<file path="src/rtl/mem_arbiter.sv">
// Arbitrates the single external memory port between the CPU and the front-panel loader.
// CPU has priority; a starvation counter forces a loader grant after STARVE_MAX CPU wins.
module mem_arbiter #(
   parameter int unsigned MEM_LAT    = 2,
   parameter int unsigned STARVE_MAX = 4
) (
   input  logic        clk,
   input  logic        rst,
   input  logic        cpu_req,
   input  logic        cpu_we,
   input  logic [15:0] cpu_addr,
   input  logic [7:0]  cpu_wdata,
   output logic [7:0]  cpu_rdata,
   output logic        cpu_ready,
   input  logic        ldr_req,
   input  logic        ldr_we,
   input  logic [15:0] ldr_addr,
   input  logic [7:0]  ldr_wdata,
   output logic [7:0]  ldr_rdata,
   output logic        ldr_ready,
   output logic [15:0] mem_addr,
   output logic [7:0]  mem_wdata,
   input  logic [7:0]  mem_rdata,
   output logic        mem_read,
   output logic        mem_write,
   output logic [1:0]  owner
);

   typedef enum logic [1:0] {StIdle, StAccess, StResp} state_e;

   localparam logic [3:0] LatInit   = 4'(MEM_LAT - 1);
   localparam logic [3:0] StarveMax = 4'(STARVE_MAX);
   localparam logic [1:0] OwnNone   = 2'b00;
   localparam logic [1:0] OwnCpu    = 2'b01;
   localparam logic [1:0] OwnLdr    = 2'b10;

   state_e      state_q, state_d;
   logic [3:0]  lat_cnt_q, lat_cnt_d;
   logic [3:0]  starve_cnt_q, starve_cnt_d;
   logic [15:0] addr_q, addr_d;
   logic [7:0]  wdata_q, wdata_d;
   logic        we_q, we_d;
   logic [1:0]  owner_q, owner_d;
   logic [7:0]  cpu_rdata_q, cpu_rdata_d;
   logic [7:0]  ldr_rdata_q, ldr_rdata_d;
   logic        ldr_win;

   always_comb begin
      state_d      = state_q;
      lat_cnt_d    = lat_cnt_q;
      starve_cnt_d = starve_cnt_q;
      addr_d       = addr_q;
      wdata_d      = wdata_q;
      we_d         = we_q;
      owner_d      = owner_q;
      cpu_rdata_d  = cpu_rdata_q;
      ldr_rdata_d  = ldr_rdata_q;
      ldr_win      = 1'b0;
      unique case (state_q)
         StIdle: begin
            if (cpu_req || ldr_req) begin
               ldr_win = ldr_req && (!cpu_req || (starve_cnt_q == StarveMax));
               if (ldr_win) begin
                  addr_d       = ldr_addr;
                  wdata_d      = ldr_wdata;
                  we_d         = ldr_we;
                  owner_d      = OwnLdr;
                  starve_cnt_d = 4'd0;
               end else begin
                  addr_d  = cpu_addr;
                  wdata_d = cpu_wdata;
                  we_d    = cpu_we;
                  owner_d = OwnCpu;
                  // Count only grants the loader actually lost out on.
                  if (!ldr_req) begin
                     starve_cnt_d = 4'd0;
                  end else if (starve_cnt_q != StarveMax) begin
                     starve_cnt_d = starve_cnt_q + 4'd1;
                  end
               end
               lat_cnt_d = LatInit;
               state_d   = StAccess;
            end
         end
         StAccess: begin
            if (lat_cnt_q == 4'd0) begin
               if (!we_q) begin
                  if (owner_q == OwnCpu) begin
                     cpu_rdata_d = mem_rdata;
                  end else begin
                     ldr_rdata_d = mem_rdata;
                  end
               end
               state_d = StResp;
            end else begin
               lat_cnt_d = lat_cnt_q - 4'd1;
            end
         end
         StResp: begin
            state_d = StIdle;
            owner_d = OwnNone;
         end
         default: state_d = StIdle;
      endcase
   end

   always_ff @(posedge clk or posedge rst) begin
      if (rst) begin
         state_q      <= StIdle;
         lat_cnt_q    <= 4'd0;
         starve_cnt_q <= 4'd0;
         addr_q       <= 16'd0;
         wdata_q      <= 8'd0;
         we_q         <= 1'b0;
         owner_q      <= OwnNone;
         cpu_rdata_q  <= 8'd0;
         ldr_rdata_q  <= 8'd0;
      end else begin
         state_q      <= state_d;
         lat_cnt_q    <= lat_cnt_d;
         starve_cnt_q <= starve_cnt_d;
         addr_q       <= addr_d;
         wdata_q      <= wdata_d;
         we_q         <= we_d;
         owner_q      <= owner_d;
         cpu_rdata_q  <= cpu_rdata_d;
         ldr_rdata_q  <= ldr_rdata_d;
      end
   end

   // Strobes decode straight from state so an async reset drops them at once.
   assign mem_read  = (state_q == StAccess) && !we_q;
   assign mem_write = (state_q == StAccess) && we_q;
   assign cpu_ready = (state_q == StResp) && (owner_q == OwnCpu);
   assign ldr_ready = (state_q == StResp) && (owner_q == OwnLdr);
   assign mem_addr  = addr_q;
   assign mem_wdata = wdata_q;
   assign owner     = owner_q;
   assign cpu_rdata = cpu_rdata_q;
   assign ldr_rdata = ldr_rdata_q;

endmodule

</file>
<file path="config.mk">
export PLATFORM = asap7
export DESIGN_NAME = mem_arbiter
export DESIGN_NICKNAME = d
export VERILOG_FILES = /design/src/rtl/mem_arbiter.sv
export SDC_FILE = /design/constraint.sdc
export NUM_CORES = 1
export LEC_CHECK = 0
export BUFFER_PORTS_ARGS = -buffer_cell BUFx4_ASAP7_75t_R
export CAP_MARGIN = 10
export CORE_MARGIN = 1
export CORE_UTILIZATION = 40
export CORNER = BC
export CTS_BUF_LIST = BUFx8_ASAP7_75t_R
export DETAILED_ROUTE_END_ITERATION = 8
export PLACE_DENSITY = 0.68
export SKIP_CTS_REPAIR_TIMING = 1
export SLEW_MARGIN = 20
export SYNTH_ARGS = -nofsm -noshare
export SYNTH_HDL_FRONTEND = slang
export SYNTH_SLANG_ARGS = --single-unit
</file>
<file path="constraint.sdc">
# times in ps, capacitances in fF
create_clock -name clk -period 210 [get_ports clk]
set_input_delay 42 -clock clk [delete_from_list [all_inputs] [get_ports clk]]
set_output_delay 42 -clock clk [all_outputs]
set_load 5 [all_outputs]
</file>
## Word level (Yosys, flattened, before mapping)

Index checks and enable logic that the tools add are counted.
W data, S select, Z words.

- Register bits after elaboration: 53
- Input port bits: 62
- Output and inout port bits: 46

- Add/sub/neg operators: 2
- Equality and inequality tests: 10
- Multiplexer cells: 15
- Bitwise operators: 2
- Reductions and logical operators: 20

Operator list:

| operator | number |
|---|---|
| $mux W4 | 5 |
| $mux W16 | 1 |
| $mux W2 | 4 |
| $mux W8 | 1 |
| $pmux W2 S2 | 2 |
| $pmux W4 S2 | 1 |
| $reduce_and A4 Y1 | 2 |
| $ne A2 B2 Y1 const B | 3 |
| $reduce_and A2 Y1 | 3 |
| $reduce_and A3 Y1 | 2 |
| $logic_and A1 B1 Y1 | 5 |
| $add A4 B1 Y4 const B | 1 |
| $eq A2 B1 Y1 const B | 2 |
| $eq A2 B2 Y1 const B | 2 |
| $eq A4 B3 Y1 const B | 1 |
| $logic_not A4 Y1 | 1 |
| $ne A4 B3 Y1 const B | 1 |
| $reduce_bool A2 Y1 | 2 |
| $sub A4 B1 Y4 const B | 1 |
| $ne A3 B1 Y1 const B | 1 |
| $logic_not A1 Y1 | 2 |
| $logic_not A2 Y1 | 1 |
| $logic_or A1 B1 Y1 | 2 |
| $not A1 Y1 | 2 |
| $mux W1 | 1 |

## Logic depth before layout (Yosys ltp)

Gate-level depths: netlist of run 1.

- Depth in word-level cells: 6
- Gate-level depth with buffers: 6

## Worst setup path before layout of run 1

Ideal clock, no wire load.

- Path kind: reg-to-reg
- From: register lat_cnt_q[0]
- To: register ldr_rdata_q[0], in the netlist ldr_rdata[0]
- Library setup time: 14.7 ps
- Arrival time: 166.8 ps
- Data required time: 195.3 ps
- Setup slack: 28.5 ps
- Cell stages (with the launch flop): 7
- Cell sequence: DFFASRHQNx1 > AND4x2 > AND4x1 > BUFx6f > BUFx6f > AO21x1 > OA21x2

- Word-level cells in the longest chain between the ends: 2

RTL lines:

| what | RTL line | text |
|---|---|---|
| start, declared | 38 | `logic [3:0] lat_cnt_q, lat_cnt_d;` |
| start signal, assigned | 120 | `lat_cnt_q <= lat_cnt_d;` |
| $logic_not A4 Y1 | 86 | `if (lat_cnt_q == 4'd0) begin` |
| $reduce_and A4 Y1 (no source line) | n/a |  |
| end signal, assigned | 127 | `ldr_rdata_q <= ldr_rdata_d;` |
| end, declared | 45 | `logic [7:0] ldr_rdata_q, ldr_rdata_d;` |

No other way between the ends.
A chain may end at the register's enable or synchronous reset.

## Worst setup path after layout of run 1

- From: register state_q[1]
- To: output ldr_ready

- Word-level cells in the longest chain between the ends: 2

RTL lines:

| what | RTL line | text |
|---|---|---|
| start, declared | 37 | `state_e state_q, state_d;` |
| start signal, assigned | 109 | `state_q <= StIdle;` |
| start signal, assigned | 119 | `state_q <= state_d;` |
| $eq A2 B2 Y1 | 135 | `assign ldr_ready = (state_q == StResp) && (owner_q == OwnLdr);` |
| $logic_and A1 B1 Y1 | 135 |  |
| end, declared | 20 | `output logic ldr_ready,` |

No other way between the ends.

==> results of run 1 <==
## layer usage
layer	vias to the layer above	part of all wire, %	wire, um	track usage (%)
M6	2	0	0	0
M5	4	7.0	58	3.02
M4	55	15	124	4.88
M2	1483	33	274	16.0
M3	213	45	368	14.2
M1	1081	-	-	-
M7	-	0	0	0
## Yosys cell counts
cell type    number
AND2x2            3
AND3x1            5
AND4x1            5
AND4x2            1
AND5x1            1
AO21x1           23
AO221x1           2
AO222x2          25
AOI21x1           2
BUFx2             3
BUFx3             2
BUFx6f            6
DFFASRHQNx1      53
INVx1            54
NAND2x1           9
NOR2x1            4
OA211x2           2
OA21x2           19
OA31x2            1
OAI21x1           2
OR2x2             3
OR3x1             3
OR3x4             1
TIEHIx1           1
## power by group
| part | switching [uW] | internal [uW] |
|---|---|---|
| sequential | 75.1 | 634 |
| combinational | 723 | 693 |
| clock | 116 | 131 |
| total | 914 | 1460 |
## sequential cells by signal, indices dropped and copies added, names as in the netlist
name / count
mem_addr: 16
cpu_rdata: 8
ldr_rdata: 8
mem_wdata: 8
lat_cnt_q: 4
starve_cnt_q: 4
owner: 2
state_q: 2
we_q: 1
## placed cells by master, fill, tap and decap left out, types with 3 or more instances in the layout
master / Yosys / routed
INVx1: 54 / 54
AND3x1: 5 / 5
AO21x1: 23 / 23
AND4x1: 5 / 5
OA21x2: 19 / 19
OR2x2: 3 / 3
AO222x2: 25 / 25
NAND2x1: 9 / 9
BUFx8: 0 / 6
NOR2x1: 4 / 4
BUFx3: 2 / 8
DFFASRHQNx1: 53 / 53
OR3x1: 3 / 3
TIEHIx1: 1 / 53
BUFx4: 0 / 107
## through the flow
step | worst slack [ps] | hold WS (ps) | instance area (sq um) | total power [uW] | instances
2_1_floorplan | 28.5 | 41.2 | 38.8 | 1730 | 282
3_3_place_gp | 24.9 | 43.2 | 51.3 | 2110 | 456
3_5_place_dp | 22.4 | 44.5 | 51.3 | 2120 | 456
4_1_cts | -4.16 | 24.6 | 52.4 | 2370 | 463
5_1_grt | 2.40 | 23.2 | 52.7 | 2450 | 465
6_report | 6.66 | 24.8 | 52.7 | 2370 | 465
## final cells by class
cell class,instances,area [sq um],area share [%]
Sequential cell,53,20.1,38.2
Multi-Input combinational cell,111,12.8,24.4
Timing Repair Buffer,117,11.9,22.6
Inverter,54,2.38,4.51
Tie cell,53,2.32,4.40
Tap cell,70,2.04,3.88
Clock buffer,6,1.05,1.99
Clock inverter,1,0.0437,0.0831
## worst reg2reg max path, stage delays in order, from the launching register on
cell         delay, ps
DFFASRHQNx1         53
AND4x2              36
AND4x1              24
BUFx3               24
NAND2x1             27
OA21x2              25
## worst max-delay path by stage
stage	slack, ps	depth (start not counted)	end	from
2_1_floorplan	29	6	ldr_rdata[0]$_DFFE_PP0P_	lat_cnt_q[0]$_DFFE_PP0P_
3_3_place_gp	25	5	ldr_rdata[2]$_DFFE_PP0P_	state_q[0]$_DFFE_PP0P_
3_5_place_dp	22	5	ldr_rdata[1]$_DFFE_PP0P_	lat_cnt_q[0]$_DFFE_PP0P_
4_1_cts	-4	4	cpu_ready	owner[0]$_DFFE_PP0P_
5_1_grt	2	4	ldr_ready	state_q[1]$_DFFE_PP0P_
6_report	7	4	ldr_ready	state_q[1]$_DFFE_PP0P_
## cells by family (layout without fill, tap and decap cells)
logic type,after synthesis,after routing
AOI/OAI and AO/OA,76,76
buffers and inverters,65,178
DFF,53,53
and+or+nand+nor,35,35
other,1,53
==> summary.txt, run 1 <==
Setup path
  – Worst setup SP type: flip-flop
  – Req. time, crit path: 168 ps
  – R2r endpoint: ldr_rdata[1]$_DFFE_PP0P_
  – FF-to-FF Start: lat_cnt_q[0]$_DFFE_PP0P_
  – Crit-path max FO: 8
  – CP top delay family: buffers and inverters
  – CP max stage cell: DFFASRHQNx1
  – Buffers and inverters on the worst path: 3
  – FF-to-FF setup slack: 19 ps
  – Crit path cell chain: BUFx3, INVx1, AND4x1, BUFx4
  – CP arrival: 161 ps
  – CP endpoint kind: output port
  – Worst reg2reg path depth: 5
  – CP max stage delay: 43 ps
  – Setup Crit Path Kind: reg -> out

Finish
  – Core Util, Final: 58.6%
  – P&R area growth vs syn: 44.1%
  – Diode count: 0
  – Share of layout cells above drive strength 1: 45.3%
  – Fin nets: 457
  – FILL cells: 520

Routing
  – DR iter-0 viols: 95
  – Drt pass-1 iters: 4
  – Vias: 2838
  – Number of routed nets with antenna violations: 0
  – Final wirelength: 826 um
  – Post-DR wirelength/cell: 1.78 um
  – Via-to-Cell Ratio: 6.10
  – DRC Markers: 0

GRT
  – Remaining global-route overflow: 0
  – First-pass GRT wire length: 1330 um
  – Largest net degree at the start of global routing: 54
  – Vias in the first global route: 2740
  – All-Layer GR Usage: 7.67%

Die
  – Row Count: 35
  – Initial core utilization: 40.7%
  – I/O pins: 108
  – Core area: 89.8 sq um
  – Height of the chip: 11.6 um
  – Die W: 11.6 um
  – Die area: 134 sq um

Synth
  – Synth cell types: 24
  – Synth Cell Area: 36.5 sq um
  – Yosys reg bits: 53
  – Cell accounting for the most synthesized area: DFFASRHQNx1
  – YS warnings: 1
  – Adder-Cell Fraction of Synth Area: 0%
  – Post-synthesis simple-gate area fraction: 8.86%
  – Synth top area cells: DFFASRHQNx1 55%, AO222x2 12%, INVx1 6.5%
  – XOR/XNOR Fraction of Synth Area: 0%
  – Post-synthesis compound-gate area fraction: 26.1%
  – Syn avg cell area: 0.159 sq um
  – Largest family of logic cells by synthesized area: compound AO/OA/AOI/OAI gates
  – Cells after Synth: 230
  – Seq/Total Area, Yosys: 55.0%
  – Top cell type's share of synthesized area: 55.0%

Hold path
  – Hold Crit Class: in -> reg
  – Worst hold start: mem_rdata[7]
  – Hold depth: 2
  – Min-Delay Endpoint: cpu_rdata[7]$_DFFE_PP0P_

Timing
  – Crit share post-route: 96.8%
  – Final Hold Viols: 0
  – Setup_tns: 0 ps
  – Slew HR: 60.6%
  – Clk_skew: 2.07 ps
  – Max Clock Freq: 4920 MHz
  – Pins Over Slew Limit: 0
  – Final setup viols: 0
  – Unrepaired setup endpoints after global routing: false
  – Tmin final: 203 ps
  – Slew @ Worst Pin: 126 ps

Power
  – Leak: 0.0248 uW
  – Pwr dens: 45000 nW/um^2
  – Max VDD drop: 12.7 mV

Clock network
  – Worst-skew pair later-pin latency: 37 ps
  – Clk buf depth: 2
  – Clock root cell: BUFx8
  – CTS sink count: 53
  – CTS HTree Levels: 2
  – Clock buffer count from CTS: 5
  – Clock-pin slew on the worst setup and hold paths: 13 ps
  – CTS tree: built

Placement
  – Final HPWL DP: 654 um
  – Placer Congestion: 0.556
  – PortBufs: 107

Flow run
  – Max-cap violations: 0

Run status
  – Status: complete, no violations
Note: power is estimated with default switching activity, not from simulation.
==> inputs of run 2 (changes only) <==
--- a/config.mk
+++ b/config.mk
@@ -5,14 +5,15 @@
 export SDC_FILE = /design/constraint.sdc
 export NUM_CORES = 1
 export LEC_CHECK = 0
-export BUFFER_PORTS_ARGS = -buffer_cell BUFx4_ASAP7_75t_R
+export BUFFER_PORTS_ARGS = -buffer_cell BUFx2_ASAP7_75t_R
 export CAP_MARGIN = 10
 export CORE_MARGIN = 1
-export CORE_UTILIZATION = 40
+export CORE_UTILIZATION = 52
 export CORNER = BC
 export CTS_BUF_LIST = BUFx8_ASAP7_75t_R
 export DETAILED_ROUTE_END_ITERATION = 8
-export PLACE_DENSITY = 0.68
+export HOLD_SLACK_MARGIN = 10.0
+export PLACE_DENSITY = 0.84
 export SKIP_CTS_REPAIR_TIMING = 1
 export SLEW_MARGIN = 20
 export SYNTH_ARGS = -nofsm -noshare
==> run 2 against run 1 <==
Non-clock buffer count grew 1. Clock-buffer cell count shrank 1. Clock power shrank 5%.
==> summary.txt, run 2 (synthesis gave the netlist of run 1 again) <==
Run status
  – Status: complete, no violations (unchanged)

Timing
  – Clk_skew: 2.00 ps (was 2.07 ps)
  – Crit share post-route: 97.2% (was 96.8%)
  – Slew @ Worst Pin: 74.8 ps (was 126 ps)
  – Unrepaired setup endpoints after global routing: false (unchanged)
  – Final Hold Viols: 0 (unchanged)
  – Max Clock Freq: 4900 MHz (was 4920 MHz)
  – Slew HR: 76.6% (was 60.6%)
  – Pins Over Slew Limit: 0 (unchanged)
  – Tmin final: 204 ps (was 203 ps)
  – Final setup viols: 0 (unchanged)

Die
  – Height of the chip: 10.4 um (was 11.6 um)
  – I/O pins: 108 (unchanged)
  – Die area: 108 sq um (was 134 sq um)
  – Die W: 10.4 um (was 11.6 um)
  – Row Count: 30 (was 35)
  – Core area: 67.4 sq um (was 89.8 sq um)
  – Initial core utilization: 54.2% (was 40.7%)

Hold path
  – Hold Crit Class: in -> reg (unchanged)
  – Worst hold start: cpu_addr[6] (was mem_rdata[7])
  – Min-Delay Endpoint: mem_addr[6]$_DFFE_PP0P_ (was cpu_rdata[7]$_DFFE_PP0P_)
  – Hold depth: 2 (unchanged)

Finish
  – Most frequent cells in the layout: 107 x BUFx2, 56 x INVx1, 53 x DFFASRHQNx1, 53 x TIEHIx1, 25 x AO222x2 (was 107 x BUFx4, 54 x INVx1, 53 x DFFASRHQNx1, 53 x TIEHIx1, 25 x AO222x2)
  – Diode count: 0 (unchanged)
  – Post-route cell area: 49.2 sq um (was 52.7 sq um)
  – FILL cells: 363 (was 520)
  – P&R area growth vs syn: 34.6% (was 44.1%)
  – Most common cell after layout, fill and taps aside: BUFx2 (was BUFx4)
  – Share of layout cells above drive strength 1: 45.1% (was 45.3%)
  – Core Util, Final: 73.0% (was 58.6%)
  – Fin nets: 458 (was 457)
  – Finished Layout Cells: 457 (was 465)
  – Number of flip-flops in the largest register: 16 (unchanged)

Clock network
  – CTS sink count: 53 (unchanged)
  – Clock-pin slew on the worst setup and hold paths: 15 ps (was 13 ps)
  – Clock root cell: BUFx8 (unchanged)
  – Clock buffer count from CTS: 5 (unchanged)
  – Clk buf depth: 2 (unchanged)
  – CTS tree: built (unchanged)
  – CTS HTree Levels: 2 (unchanged)
  – Worst-skew pair later-pin latency: 37 ps (about the same)

Power
  – Clock power share: 10.4% (about the same)
  – Logic pwr share: 57.9% (was 59.7%)
  – Pwr dens: 45600 nW/um^2 (was 45000 nW/um^2)
  – Max VDD drop: 12.9 mV (was 12.7 mV)
  – Seq pwr share: 31.7% (was 29.9%)
  – Net Sw Power: 924 uW (was 914 uW)
  – Leak: 0.0211 uW (was 0.0248 uW)
  – Power, Total: 2240 uW (was 2370 uW)
  – Sw Share: 41.2% (was 38.5%)
  – Cell internal pwr: 1320 uW (was 1460 uW)

Flow run
  – Max-cap violations: 0 (unchanged)

Setup path
  – Worst reg2reg path depth: 5 (unchanged)
  – Req. time, crit path: 168 ps (about the same)
  – CP arrival: 162 ps (was 161 ps)
  – Setup Crit Path Kind: reg -> out (unchanged)
  – CP endpoint kind: output port (unchanged)
  – R2r endpoint: cpu_rdata[2]$_DFFE_PP0P_ (was ldr_rdata[1]$_DFFE_PP0P_)
  – FF-to-FF Start: lat_cnt_q[0]$_DFFE_PP0P_ (unchanged)
  – CP max stage cell: DFFASRHQNx1 (unchanged)
  – Crit path cell chain: INVx1, AND2x4, AND3x1, BUFx2 (was BUFx3, INVx1, AND4x1, BUFx4)
  – FF-to-FF setup slack: 16 ps (was 19 ps)
  – Worst setup SP type: flip-flop (unchanged)
  – Crit-path max FO: 10 (was 8)
  – CP max stage delay: 48 ps (was 43 ps)

Routing
  – Via-to-Cell Ratio: 6.47 (was 6.10)
  – Vias: 2956 (was 2838)
  – Wl on M2: 263 um (was 274 um)
  – Number of routed nets with antenna violations: 0 (unchanged)
  – DR iter-0 viols: 65 (was 95)
  – DRC Markers: 0 (unchanged)
  – Final wirelength: 830 um (was 826 um)
  – Wire length on M3: 394 um (was 368 um)
  – Drt pass-1 iters: 4 (unchanged)
  – Post-DR wirelength/cell: 1.82 um (was 1.78 um)
  – M4 Wirelength: 111 um (was 124 um)

Placement
  – Final HPWL DP: 661 um (was 654 um)
  – Placed Cells: 446 (was 456)
  – PortBufs: 107 (unchanged)
  – DP Area: 47.8 sq um (was 51.3 sq um)
  – Placer Congestion: 0.559 (was 0.556)

GRT
  – First-pass GRT wire length: 1310 um (was 1330 um)
  – All-Layer GR Usage: 9.31% (was 7.67%)
  – Largest net degree at the start of global routing: 33 (was 54)
  – Remaining global-route overflow: 0 (unchanged)
  – Vias in the first global route: 2779 (was 2740)
-- run 2: worst max-delay path by stage --
stage | start | to | slack, ps
3_3_place_gp | lat_cnt_q[0]$_DFFE_PP0P_ | ldr_rdata[7]$_DFFE_PP0P_ | 26
5_1_grt | owner[0]$_DFFE_PP0P_ | cpu_ready | 1
2_1_floorplan | lat_cnt_q[0]$_DFFE_PP0P_ | ldr_rdata[0]$_DFFE_PP0P_ | 29
3_5_place_dp | lat_cnt_q[0]$_DFFE_PP0P_ | ldr_rdata[7]$_DFFE_PP0P_ | 20
6_report | owner[0]$_DFFE_PP0P_ | cpu_ready | 6
4_1_cts | owner[0]$_DFFE_PP0P_ | cpu_ready | -2
-- run 2: stage by stage --
stage / TNS [ps] / worst slack, ps / hold WS [ps]
after CTS: -2.36 / -2.36 / 19.3
after global routing: 0 / 1.24 / 17.8
after floorplan: 0 / 28.5 / 41.2
after global placement: 0 / 25.9 / 42.9
after detailed placement: 0 / 20.4 / 44.6
final: 0 / 5.84 / 18.8
-- run 2: layout make-up --
| cell class | count | area [sq um] | share of cell area (%) |
|---|---|---|---|
| tap | 60 | 1.75 | 3.56 |
| clock buffer | 5 | 0.875 | 1.78 |
| multi-input combinational | 111 | 12.8 | 26.1 |
| sequential | 53 | 20.1 | 40.9 |
| tie | 53 | 2.32 | 4.72 |
| clock inverter | 3 | 0.175 | 0.356 |
| inverter | 54 | 2.36 | 4.80 |
| timing repair buffer | 118 | 8.76 | 17.8 |
-- run 2: routing by layer --
| metal | part of all wire, % | track usage (%) |
|---|---|---|
| M6 | 0 | 0 |
| M3 | 47 | 17.9 |
| M2 | 32 | 20.1 |
| M7 | 0 | 0 |
| M4 | 13 | 3.57 |
| M5 | 7.2 | 4.33 |
-- run 2: worst max-delay path, delay by kind of cell, from the launching register on --
family,cells,cell delay (ps)
DFF,1,48
and+or+nand+nor,2,40
buffers and inverters,2,37
-- run 2: power groups by stage --
| stage | clock (uW) | sequential, uW | combinational [uW] |
|---|---|---|---|
| CTS | 235 | 716 | 1280 |
| global placement | 0 | 719 | 1260 |
| floorplan | 0 | 719 | 1010 |
| finish | 234 | 711 | 1300 |
| global route | 244 | 718 | 1350 |
| detailed placement | 0 | 724 | 1280 |
==> inputs of run 3 (changes only) <==
--- a/config.mk
+++ b/config.mk
@@ -7,13 +7,15 @@
 export LEC_CHECK = 0
 export BUFFER_PORTS_ARGS = -buffer_cell BUFx2_ASAP7_75t_R
 export CAP_MARGIN = 10
+export CELL_PAD_IN_SITES_DETAIL_PLACEMENT = 1
+export CELL_PAD_IN_SITES_GLOBAL_PLACEMENT = 2
 export CORE_MARGIN = 1
-export CORE_UTILIZATION = 52
+export CORE_UTILIZATION = 33
 export CORNER = BC
 export CTS_BUF_LIST = BUFx8_ASAP7_75t_R
 export DETAILED_ROUTE_END_ITERATION = 8
 export HOLD_SLACK_MARGIN = 10.0
-export PLACE_DENSITY = 0.84
+export PLACE_DENSITY_LB_ADDON = 0.1
 export SKIP_CTS_REPAIR_TIMING = 1
 export SLEW_MARGIN = 20
 export SYNTH_ARGS = -nofsm -noshare
==> run 3 against run 2 <==
Cell count grew 3.7%. Flip-flop and latch count is the same. Total power increased by 0.11%. Critical path depth unchanged. Clock-buffer cell count is the same. Core utilization down 27 points. First-iteration DRC count is 26% higher. Hold slack worse by 1.3 ps. Non-clock buffer count increased by 1. Global-route usage fell by 2.1 points. Clock power increased by 2%.
==> summary.txt, run 3 (synthesis gave the netlist of run 1 again) <==
Run status
  – Status: complete, no violations (unchanged)

Routing
  – Vias: 2908 (was 2956)
  – Post-DR wirelength/cell: 1.89 um (was 1.82 um)
  – Drt pass-1 iters: 4 (unchanged)
  – DRC Markers: 0 (unchanged)
  – Via-to-Cell Ratio: 6.14 (was 6.47)
  – Final wirelength: 897 um (was 830 um)
  – DR iter-0 viols: 82 (was 65)
  – Number of routed nets with antenna violations: 0 (unchanged)

Die
  – Row Count: 38 (was 30)
  – Core area: 107 sq um (was 67.4 sq um)
  – Initial core utilization: 34.0% (was 54.2%)
  – Die W: 12.5 um (was 10.4 um)
  – Height of the chip: 12.5 um (was 10.4 um)
  – Die area: 157 sq um (was 108 sq um)
  – I/O pins: 108 (unchanged)

Finish
  – Finished Layout Cells: 474 (was 457)
  – Fin nets: 459 (was 458)
  – Diode count: 0 (unchanged)
  – Most frequent cells in the layout: 107 x BUFx2, 56 x INVx1, 53 x DFFASRHQNx1, 53 x TIEHIx1, 25 x AO222x2 (unchanged)
  – P&R area growth vs syn: 36.4% (was 34.6%)
  – Number of flip-flops in the largest register: 16 (unchanged)
  – Most common cell after layout, fill and taps aside: BUFx2 (unchanged)
  – Share of layout cells above drive strength 1: 45.2% (was 45.1%)

Timing
  – Tmin final: 201 ps (was 204 ps)
  – Crit share post-route: 95.7% (was 97.2%)
  – Clk_skew: 3.10 ps (was 2.00 ps)
  – Fin Hold WS: 17.5 ps (was 18.8 ps)
  – Pins Over Slew Limit: 0 (unchanged)
  – Slew @ Worst Pin: 101 ps (was 74.8 ps)
  – Slew HR: 68.5% (was 76.6%)
  – Final Hold Viols: 0 (unchanged)
  – Setup_tns: 0 ps (unchanged)
  – Final setup viols: 0 (unchanged)
  – Unrepaired setup endpoints after global routing: false (unchanged)
  – Post-route worst setup slack: 8.97 ps (was 5.84 ps)
  – Max Clock Freq: 4970 MHz (was 4900 MHz)

Clock network
  – Clock buffer count from CTS: 5 (unchanged)
  – Worst-skew pair later-pin latency: 39 ps (was 37 ps)
  – Clock-pin slew on the worst setup and hold paths: 15 ps (about the same)
  – CTS sink count: 53 (unchanged)
  – Clk buf depth: 2 (unchanged)
  – CTS HTree Levels: 2 (unchanged)
  – CTS tree: built (unchanged)
  – Clock root cell: BUFx8 (unchanged)

Power
  – Seq pwr share: 31.4% (was 31.7%)
  – Net Sw Power: 922 uW (was 924 uW)
  – Pwr dens: 45100 nW/um^2 (was 45600 nW/um^2)
  – Leak: 0.0214 uW (was 0.0211 uW)
  – Logic pwr share: 58.0% (was 57.9%)
  – Cell internal pwr: 1320 uW (about the same)
  – Max VDD drop: 13.1 mV (was 12.9 mV)
  – Sw Share: 41.1% (was 41.2%)
  – Clock power share: 10.6% (was 10.4%)

Setup path
  – Crit-path max FO: 7 (was 10)
  – Crit path cell chain: BUFx3, INVx1, AND4x1, BUFx2 (was INVx1, AND2x4, AND3x1, BUFx2)
  – Req. time, crit path: 168 ps (about the same)
  – CP endpoint kind: output port (unchanged)
  – CP max stage cell: DFFASRHQNx1 (unchanged)
  – Worst setup SP type: flip-flop (unchanged)
  – Setup Crit Path Kind: reg -> out (unchanged)
  – CP arrival: 159 ps (was 162 ps)
  – CP max stage delay: 44 ps (was 48 ps)
  – Worst reg2reg path depth: 5 (unchanged)

Hold path
  – Hold Crit Class: in -> reg (unchanged)
  – Hold depth: 2 (unchanged)

GRT
  – First-pass GRT wire length: 1410 um (was 1310 um)
  – Remaining global-route overflow: 0 (unchanged)
  – Vias in the first global route: 2957 (was 2779)
  – Largest net degree at the start of global routing: 27 (was 33)
  – All-Layer GR Usage: 7.19% (was 9.31%)

Placement
  – Placed Cells: 464 (was 446)
  – PortBufs: 107 (unchanged)
  – Final HPWL DP: 682 um (was 661 um)
  – Placer Congestion: 0.516 (was 0.559)
  – Post-place setup slack: 19.3 ps (was 20.4 ps)

Flow run
  – Max-cap violations: 0 (unchanged)
[run 3: power groups by stage]
stage               Sequential (uW)  Clock [uW]  Combinational (uW)
finish                          705         239                1300
global route                    715         255                1360
CTS                             709         244                1300
detailed placement              718           0                1300
global placement                716           0                1290
floorplan                       719           0                1010
[run 3: stage by stage]
stage | cell area, sq um | total power (uW) | util, %
2_1_floorplan | 38.8 | 1730 | -
3_3_place_gp | 48.6 | 2010 | 45.2
3_5_place_dp | 48.6 | 2010 | 45.2
4_1_cts | 49.6 | 2250 | 46.1
5_1_grt | 49.8 | 2330 | 46.4
6_report | 49.8 | 2250 | 46.4
[run 3: path summary, 6_finish.rpt]
path / start / slack (ps) / endpoint
setup / recovery: state_q[1]$_DFFE_PP0P_ / 9 / ldr_ready
hold / removal: mem_rdata[6] / 18 / cpu_rdata[6]$_DFFE_PP0P_
setup reg to reg: lat_cnt_q[0]$_DFFE_PP0P_ / 17 / cpu_rdata[3]$_DFFE_PP0P_
hold reg to reg: lat_cnt_q[2]$_DFFE_PP0P_ / 44 / lat_cnt_q[2]$_DFFE_PP0P_
max in group asynchronous: rst / 128 / state_q[0]$_DFFE_PP0P_
min in group asynchronous: rst / 24 / mem_wdata[6]$_DFFE_PP0P_
[run 3: layer usage]
layer  share of wire, %  wire [um]  GRT usage (%)  up-vias
M1                    -          -              -     1086
M2                   35        311           14.7     1590
M3                   47        424           14.3      163
M4                  9.5         85           2.97       69
M5                  8.4         75           3.50        0
M6                    0          0              0        0
M7                    0          0              0        -
[run 3: layout make-up]
| type | count | area [sq um] |
|---|---|---|
| Clock buffer | 5 | 0.875 |
| Clock inverter | 3 | 0.175 |
| Fill cell | 749 | 57.6 |
| Inverter | 54 | 2.36 |
| Multi-Input combinational cell | 111 | 12.8 |
| Sequential cell | 53 | 20.1 |
| Tap cell | 76 | 2.22 |
| Tie cell | 53 | 2.32 |
| Timing Repair Buffer | 119 | 8.97 |
[run 3: worst max-delay path: cells and delay by family (launching register included)]
kind          cells  cell delay, ps
buf+inv           3              55
flops             1              44
simple gates      1              23
